File: src/rtl/erode_pkg.sv
// Shared types and constants for the streaming 3x3 erosion block.
package erode_pkg;

    localparam int unsigned CW           = 11;
    localparam int unsigned H_ACTIVE_DEF = 640;
    localparam int unsigned V_ACTIVE_DEF = 480;

    // Line-buffer entry: {row v-2, row v-1}
    typedef logic [1:0] lb_word_t;

    // 3x3 window, [col][row]; col 0 = newest (right), row 0 = row v (bottom)
    typedef logic [2:0][2:0] win_t;

endpackage

File: src/rtl/erode_line_buffer.sv
// Two-row line buffer: synchronous RAM, one read and one write port,
// read returns the pre-write contents on an address collision.
module erode_line_buffer
    import erode_pkg::*;
#(
    parameter int unsigned DEPTH = H_ACTIVE_DEF,
    parameter int unsigned AW    = $clog2(DEPTH)
) (
    input  logic          clk,
    input  logic [AW-1:0] rd_addr,
    output lb_word_t      rd_data,
    input  logic          wr_en,
    input  logic [AW-1:0] wr_addr,
    input  lb_word_t      wr_data
);

    lb_word_t mem [DEPTH];

    // registered read and write; no reset on RAM contents
    always_ff @(posedge clk) begin
        rd_data <= mem[rd_addr];
        if (wr_en) begin
            mem[wr_addr] <= wr_data;
        end
    end

endmodule

File: src/rtl/erode.sv
// Streaming 3x3 binary erosion on a raster-indexed edge stream.
// Build option: define ERODE_CROSS_EN for a plus-shaped kernel
// (centre and 4 orthogonal neighbours); default is the full 3x3 square.
module erode
    import erode_pkg::*;
#(
    parameter int unsigned H_ACTIVE = H_ACTIVE_DEF,
    parameter int unsigned V_ACTIVE = V_ACTIVE_DEF
) (
    input  logic          clk,
    input  logic          rst,
    input  logic [CW-1:0] hcount,
    input  logic [CW-1:0] vcount,
    input  logic          edge_value,
    output logic          erode_value,
    output logic [CW-1:0] erode_hcount,
    output logic [CW-1:0] erode_vcount,
    output logic          erode_valid
);

    localparam int unsigned   AW     = $clog2(H_ACTIVE);
    localparam logic [CW-1:0] H_END  = CW'(H_ACTIVE);
    localparam logic [CW-1:0] V_END  = CW'(V_ACTIVE);
    localparam logic [CW-1:0] H_LAST = CW'(H_ACTIVE - 1);

    logic [CW-1:0]   h_q;
    logic [CW-1:0]   v_q;
    logic            e_q;
    logic [AW-1:0]   rd_addr;
    lb_word_t        rd_data;
    lb_word_t        wr_data;
    logic            wr_en;
    logic [1:0][2:0] hist;
    win_t            win_nxt;
    win_t            kern;
    logic [2:0]      col_new;
    logic [1:0]      fill;
    logic [1:0]      fill_eff;
    logic [1:0]      fill_nxt;
    logic            col_active;
    logic            row_active;
    logic            centre_valid;
    logic            kernel_and;

    // read the stored rows for the incoming column; out-of-area columns park at 0
    always_comb begin
        rd_addr = '0;
        if (hcount < H_END) begin
            rd_addr = AW'(hcount);
        end
    end

    erode_line_buffer #(
        .DEPTH (H_ACTIVE),
        .AW    (AW)
    ) u_line_buffer (
        .clk     (clk),
        .rd_addr (rd_addr),
        .rd_data (rd_data),
        .wr_en   (wr_en),
        .wr_addr (AW'(h_q)),
        .wr_data (wr_data)
    );

    // capture raster position and pixel alongside the RAM read; all-ones
    // position after reset lies outside the active area
    always_ff @(posedge clk or negedge rst) begin
        if (!rst) begin
            h_q <= '1;
            v_q <= '1;
            e_q <= 1'b0;
        end else begin
            h_q <= hcount;
            v_q <= vcount;
            e_q <= edge_value;
        end
    end

    // build the new column, update fill, write back, evaluate the kernel
    always_comb begin
        col_active = (h_q < H_END);
        row_active = (v_q < V_END);
        fill_eff   = fill;
        if (h_q == '0 && v_q == '0) begin
            fill_eff = 2'd0;
        end

        col_new = '0;
        if (col_active) begin
            col_new[0] = row_active & e_q;
            col_new[1] = (fill_eff >= 2'd1) & rd_data[0];
            col_new[2] = (fill_eff >= 2'd2) & rd_data[1];
        end

        wr_en   = col_active & row_active;
        wr_data = {rd_data[0], e_q};

        fill_nxt = fill_eff;
        if (wr_en && h_q == H_LAST && fill_eff != 2'd2) begin
            fill_nxt = fill_eff + 2'd1;
        end

        win_nxt = {hist[1], hist[0], col_new};
        kern    = win_nxt;
        // centre column 0: the left column is the previous line's tail
        if (h_q == CW'(1)) begin
            kern[2] = '0;
        end

        centre_valid = (h_q != '0) && (h_q <= H_END) &&
                       (v_q != '0) && (v_q <= V_END);
`ifdef ERODE_CROSS_EN
        kernel_and = kern[1][2] & kern[1][1] & kern[1][0] & kern[0][1] & kern[2][1];
`else
        kernel_and = &kern;
`endif
    end

    // window history, fill counter and registered outputs
    always_ff @(posedge clk or negedge rst) begin
        if (!rst) begin
            hist         <= '0;
            fill         <= 2'd0;
            erode_value  <= 1'b0;
            erode_valid  <= 1'b0;
            erode_hcount <= '0;
            erode_vcount <= '0;
        end else begin
            hist         <= {win_nxt[1], win_nxt[0]};
            fill         <= fill_nxt;
            erode_valid  <= centre_valid;
            erode_value  <= centre_valid & kernel_and;
            erode_hcount <= h_q - CW'(1);
            erode_vcount <= v_q - CW'(1);
        end
    end

endmodule
File: config.mk
export PLATFORM = asap7
export DESIGN_NAME = erode
export DESIGN_NICKNAME = d
export VERILOG_FILES = /design/src/rtl/erode_pkg.sv /design/src/rtl/erode_line_buffer.sv /design/src/rtl/erode.sv
export SDC_FILE = /design/constraint.sdc
export NUM_CORES = 2
export LEC_CHECK = 0
export ABC_AREA = 1
export BUFFER_PORTS_ARGS = -buffer_cell BUFx2_ASAP7_75t_R
export CAP_MARGIN = 20
export CELL_PAD_IN_SITES_DETAIL_PLACEMENT = 1
export CELL_PAD_IN_SITES_GLOBAL_PLACEMENT = 1
export CORE_MARGIN = 2
export CORE_UTILIZATION = 55
export CORNER = BC
export CTS_CLUSTER_DIAMETER = 25
export CTS_CLUSTER_SIZE = 25
export DETAILED_ROUTE_END_ITERATION = 10
export PLACE_DENSITY = 0.91
export REMOVE_ABC_BUFFERS = 1
export SLEW_MARGIN = 15
export SYNTH_ARGS = -nofsm -noshare
export SYNTH_HDL_FRONTEND = slang
export SYNTH_HIERARCHICAL = 1
export SYNTH_MINIMUM_KEEP_SIZE = 0
export SYNTH_SLANG_ARGS = --single-unit
File: constraint.sdc
# times in ps, capacitances in fF
create_clock -name clk -period 750 [get_ports clk]
set_clock_uncertainty 15 [all_clocks]
set_input_delay 0 -clock clk [delete_from_list [all_inputs] [get_ports clk]]
set_output_delay 0 -clock clk [all_outputs]
set_load 10 [all_outputs]
Word-level counts from Yosys, hierarchy flattened
Memory sizes are Yosys's and may differ from the RTL's. A register that Yosys moved wholly into a read port is not among the register bits.
Index checks and enable logic that the tools add are counted.
- output and inout port bits: 24
- memories: 1
- input bits: 25
- logic and storage cells: 47
- RAM bits: 1280
- register bits: 55
- memories (memory ; depth ; width ; rd ports ; clocked after Yosys merged registers in ; write ports ; line ; RTL):
    u_line_buffer.mem ; 640 ; 2 ; 1 ; 1 ; 1 ; erode_line_buffer.sv:17 ; lb_word_t mem [DEPTH];
- equality and inequality tests: 3
- bitwise operators: 5
- reduce and logical (&&, ||, !) cells: 11
- $add $sub $neg: 3
- muxes and demuxes: 7
- $lt $le $gt $ge: 7
- operator list (cell ; count):
    zero test 11 bit ; 2
    less-than comparator 11 x 10 -> 1 bit, second input constant ; 2
    nonzero test 11 bit ; 2
    subtractor 11 x 1 -> 11 bit, second input constant ; 2
    equality test 11 x 1 -> 1 bit, second input constant ; 1
    equality test 11 x 10 -> 1 bit, second input constant ; 1
    <= comparator 11 x 10 -> 1 bit, second input constant ; 1
    <= comparator 11 x 9 -> 1 bit, second input constant ; 1
    less-than comparator 11 x 9 -> 1 bit, second input constant ; 1
    2-to-1 mux 10 bit ; 1
    AND reduction 9 bit ; 1
    logical AND 1 bit ; 6
    2-to-1 mux 3 bit ; 2
    AND 1 bit ; 5
    2-to-1 mux 2 bit ; 2
    adder 2 x 1 -> 2 bit, second input constant ; 1
    >= comparator 2 x 1 -> 1 bit, second input constant ; 1
    >= comparator 2 bit, second input constant ; 1
    2-to-1 mux 1 bit ; 2
    inequality test 2 bit, second input constant ; 1

Depth between registers and ports, before layout
- depth in word-level cells: 8
- mapped depth: 17
- mapped depth without buffers: 14

Cells and area by module
The synthesis kept the hierarchy.
- modules (own cells, without submodules) (module ; instances ; area each (sq um) ; seq. area each (sq um) ; cells each):
    erode_line_buffer ; 1 ; 954.596 ; 373.831 ; 7443
    erode ; 1 ; 35.182 ; 20.849 ; 218

Worst setup path before layout
OpenSTA, ideal clock, no wires.
- path kind: register to register
- start: register v_q[5]
- end: memory u_line_buffer/mem[519][0] in the netlist's numbering
- data arrival time: 228.1 ps
- setup slack: 491.8 ps
- path buffers: 1
- stages on the path, launching flop included: 11
- cell sequence: DFFASRHQNx1 -> NOR2x1 -> AOI21x1 -> NAND2x1 -> INVx1 -> AND3x1 -> AND2x2 -> BUFx2 -> NAND2x1 -> NAND2x1 -> OA21x2
- word-level cells in the longest chain between the ends: 4
- ends and longest elaborated chain (element ; line ; RTL):
    start, declared ; erode.sv:27 ; logic [CW-1:0] v_q;
    start signal, assigned ; erode.sv:74 ; v_q <= vcount;
    less-than comparator 11 x 9 -> 1 bit ; erode.sv:82 ; row_active = (v_q < V_END);
    AND 1 bit ; erode.sv:95 ; wr_en = col_active & row_active;
    net wr_en ; erode.sv:32 ; logic wr_en;
    2-to-1 mux 1 bit ; erode_line_buffer.sv:22 ; if (wr_en) begin
    2-to-1 mux 1 bit (implied by the code) ; erode_line_buffer.sv:23 ; mem[wr_addr] <= wr_data;
    end, declared ; erode_line_buffer.sv:17 ;
The timed path passes the listed nets, and every way through them passes these cells.

Worst setup path after layout
- start: input hcount[10]
- end: register u_line_buffer.rd_data[1] (read register of u_line_buffer.mem)
- word-level cells in the longest chain between the ends: 2
- ends and longest elaborated chain (element ; line ; RTL):
    start, declared ; erode.sv:12 ; input logic [CW-1:0] hcount,
    less-than comparator 11 x 10 -> 1 bit ; erode.sv:48 ; if (hcount < H_END) begin
    2-to-1 mux 10 bit ; erode.sv:48 ;
    net rd_addr[0] ; erode.sv:29 ; logic [AW-1:0] rd_addr;
    end, declared ; erode_line_buffer.sv:11 ; output lb_word_t rd_data,
The timed path passes the listed nets, and every way through them passes these cells.

==> run summary <==
Setup crit end kind: flip-flop
Startpoint Class: input pin
Total GRT Usage: 13.4%
Critical path class: input pin to flip-flop
Sw Pwr: 1340 uW
Register clock-pin slew on the reported worst setup and hold paths: 19 ps
Pwr Density: 4940 mW/mm^2
WL M2: 9010 um
Worst Path Buf+Inv: 16
FMAX: 1590 MHz
Slowest stage delay, CP: 56 ps
Sw frac: 27.0%
Cell Area, Placed: 969 sq um
Vias per cell: 8.52
Fill count: 12100
Setup violators final: 0
GRT overflow: 0
Critical Path AT: 689 ps
Asr flop ratio synth: 4.11%
Clock power frac: 32.8%
Failing checks: slew limit
M4 routed WL: 2540 um
Die Y-Extent: 46.4 um
Crit path max fanout: 91
Layout cell share with drive strength beyond 1: 28.2%
DR vias: 68100
Rows: 156
DP HPWL: 13600 um
Warnings, synthesis: 33
Worst Hold Class: input pin to flip-flop
Root cell of the clock tree: BUFx8
Io pins: 49
Most frequent CP cell: BUFx2
Global-route wire length before repair: 36900 um
Place WS: 258 ps
Synthesized instance count: 7661
Top cells by area, synth: DFFHQNx1 38%, NAND2x1 18%, OA21x2 15%, AOI21x1 5.7%, AO21x1 4.7%
Number of buffers created by CTS: 59
Skew-Pair Late Insertion Delay: 90 ps
Max-cap check violation count: 0
TritonCTS Sinks: 1337
H-Tree Depth: 2
Post-route setup TNS: 0 ps
Max Used Layer: M5
Leak Pwr: 0.691 uW
Seq cells post-synth: 1337
Die ar.: 0.00215 sq mm
GP Congestion: 0.568
Worst-margin pin slew: 324 ps
ANT cells: 0
Starting Density: 55.5%
Final Worst Setup Slack: 121 ps
Sequential fraction of the synthesis area: 39.9%
Worst Path Required: 809 ps
Routed length per instance: 3.12 um
Post-synth top flop: DFFHQNx1
Clock Tree Buf Depth: 3
Die X: 46.4 um
Max IR drop VDD: 0.00275 V
Final hold violations: 0
Comb power frac: 13.4%
Crit-path slowest cell: BUFx6f
Iter 0 DRT Violations: 1233
Count of pins over their slew limit: 19
Finished Cell Area: 0.00101 sq mm
Max-slew headroom: -1.36%
Area Overhead vs Synth: 1.98%
Unrepaired setup endpoints after global routing: no
Synth top area share: 37.8%
Min Hold Slack: 18.7 ps
Core Footprint: 0.00178 sq mm
Port bufs: 48
Internal Power: 3640 uW
Post-Syn Area: 990 sq um
Vias in the first global route: 63900
Util after Layout: 56.6%
Count of unique library cells instantiated by Yosys: 37
Pin count of the biggest net entering global routing: 217
Delay-heaviest family, CP: buffers and inverters
Detail Route Antenna Nets: 0
Syn avg cell area: 0.129 sq um
DRT Pass-1 Iters: 4
Final nets: 7617
Sequential group share of total power: 53.7%
Period utilization: 83.9%
Final wirelength: 24900 um
CTS tree: built
Status: finished, violations left
Area leader, netlist: DFFHQNx1
DRC viols: 0
Post-layout minimum cycle time: 629 ps
WL M3: 12800 um
[through the flow]
step	total power, uW	instances
after floorplan	3730	7150
after global placement	3380	7667
after detailed placement	3390	7667
after CTS	4950	7980
after global routing	5060	7989
final	4980	7989
[synth_stat cells (31+ instances only)]
| cell | instances |
|---|---|
| NAND2x1 | 2033 |
| OA21x2 | 1413 |
| DFFHQNx1 | 1282 |
| AO21x1 | 530 |
| AOI21x1 | 481 |
| BUFx2 | 375 |
| OAI21x1 | 374 |
| NOR2x1 | 328 |
| INVx1 | 206 |
| AND2x2 | 169 |
| BUFx3 | 121 |
| DFFASRHQNx1 | 55 |
| OR2x2 | 54 |
| AND3x1 | 51 |
| OAI22x1 | 31 |
[state kept, by name, summed over array words and instances (netlist names)]
signal                 count
u_line_buffer/mem       1280
erode_hcount              11
erode_vcount              11
h_q                       11
v_q                       11
hist                       6
fill                       2
u_line_buffer/rd_data      2
e_q                        1
erode_valid                1
erode_value                1
[layer usage]
layer / up-vias / global-route usage (%)
M1: 25000 / -
M7: - / 0
M3: 3886 / 29.2
M4: 289 / 2.22
M2: 38900 / 30.9
M6: 0 / 0
M5: 0 / 2.21
[cell families after synthesis]
| family | share of synthesized area (%) |
|---|---|
| simple gates | 23.6 |
| xor+xnor | 0.243 |
| flops | 39.9 |
| compound gates | 30.5 |
| buf+inv | 5.77 |
| other cells | 0.00442 |
[final cells by class]
cell class / count / area [sq um] / area share [%]
multi-input combinational: 5547 / 538 / 53.3
tie: 55 / 2.41 / 0.238
inverter: 211 / 9.97 / 0.988
sequential: 1337 / 395 / 39.1
clock inverter: 1 / 0.408 / 0.0404
tap: 391 / 11.4 / 1.13
clock buffer: 66 / 19.2 / 1.90
timing repair buffer: 381 / 32.8 / 3.25
[power by group through the flow]
stage               Clock [uW]  Sequential [uW]  Combinational [uW]
detailed placement           0             2770                 613
global placement             0             2770                 610
floorplan                    0             2770                 961
CTS                       1630             2680                 643
finish                    1640             2680                 670
global route              1700             2670                 687
[timing repair]
item | in CTS | in global routing
setup endpoints to repair | 0 | 0
hold buffers | 246 | 0
hold endpoints to repair | 80 | 0
setup buffers | 0 | 0
gates resized for setup | 0 | 0
[final timing paths]
path,startpoint,to,slack [ps],depth (start not counted)
max in group asynchronous,rst,erode_hcount[2]$_DFF_PN0_,585,10
hold reg to reg,hist[2]$_DFF_PN0_,hist[5]$_DFF_PN0_,19,1
setup / recovery,hcount[10],u_line_buffer/rd_data[1]$_DFF_P_,121,27
min in group asynchronous,rst,v_q[9]$_DFF_PN1_,29,9
hold / removal,vcount[7],v_q[7]$_DFF_PN1_,19,11
setup reg to reg,h_q[6]$_DFF_PN1_,u_line_buffer/mem[36][0]$_DFFE_PP_,378,7
[worst register-to-register path: stages (launching register included)]
cell         delay (ps)
DFFASRHQNx1          61
INVx1                39
INVx1                46
AND3x1               82
BUFx3                44
NAND2x1              40
NAND2x1              15
OA21x2               17
[cell usage in the layout, fill, tap and decap left out, types with 46 or more instances in the layout]
| cell type | count |
|---|---|
| AND2x2 | 169 |
| NOR2x1 | 328 |
| DFFASRHQNx1 | 55 |
| BUFx16f | 64 |
| BUFx2 | 299 |
| DFFHQNx1 | 1282 |
| AOI21x1 | 481 |
| BUFx3 | 51 |
| AO21x1 | 530 |
| OA21x2 | 1413 |
| AND3x1 | 46 |
| OR2x2 | 54 |
| INVx1 | 200 |
| OAI21x1 | 374 |
| TIEHIx1 | 55 |
| NAND2x1 | 2033 |
(Power assumes the default switching activity.)
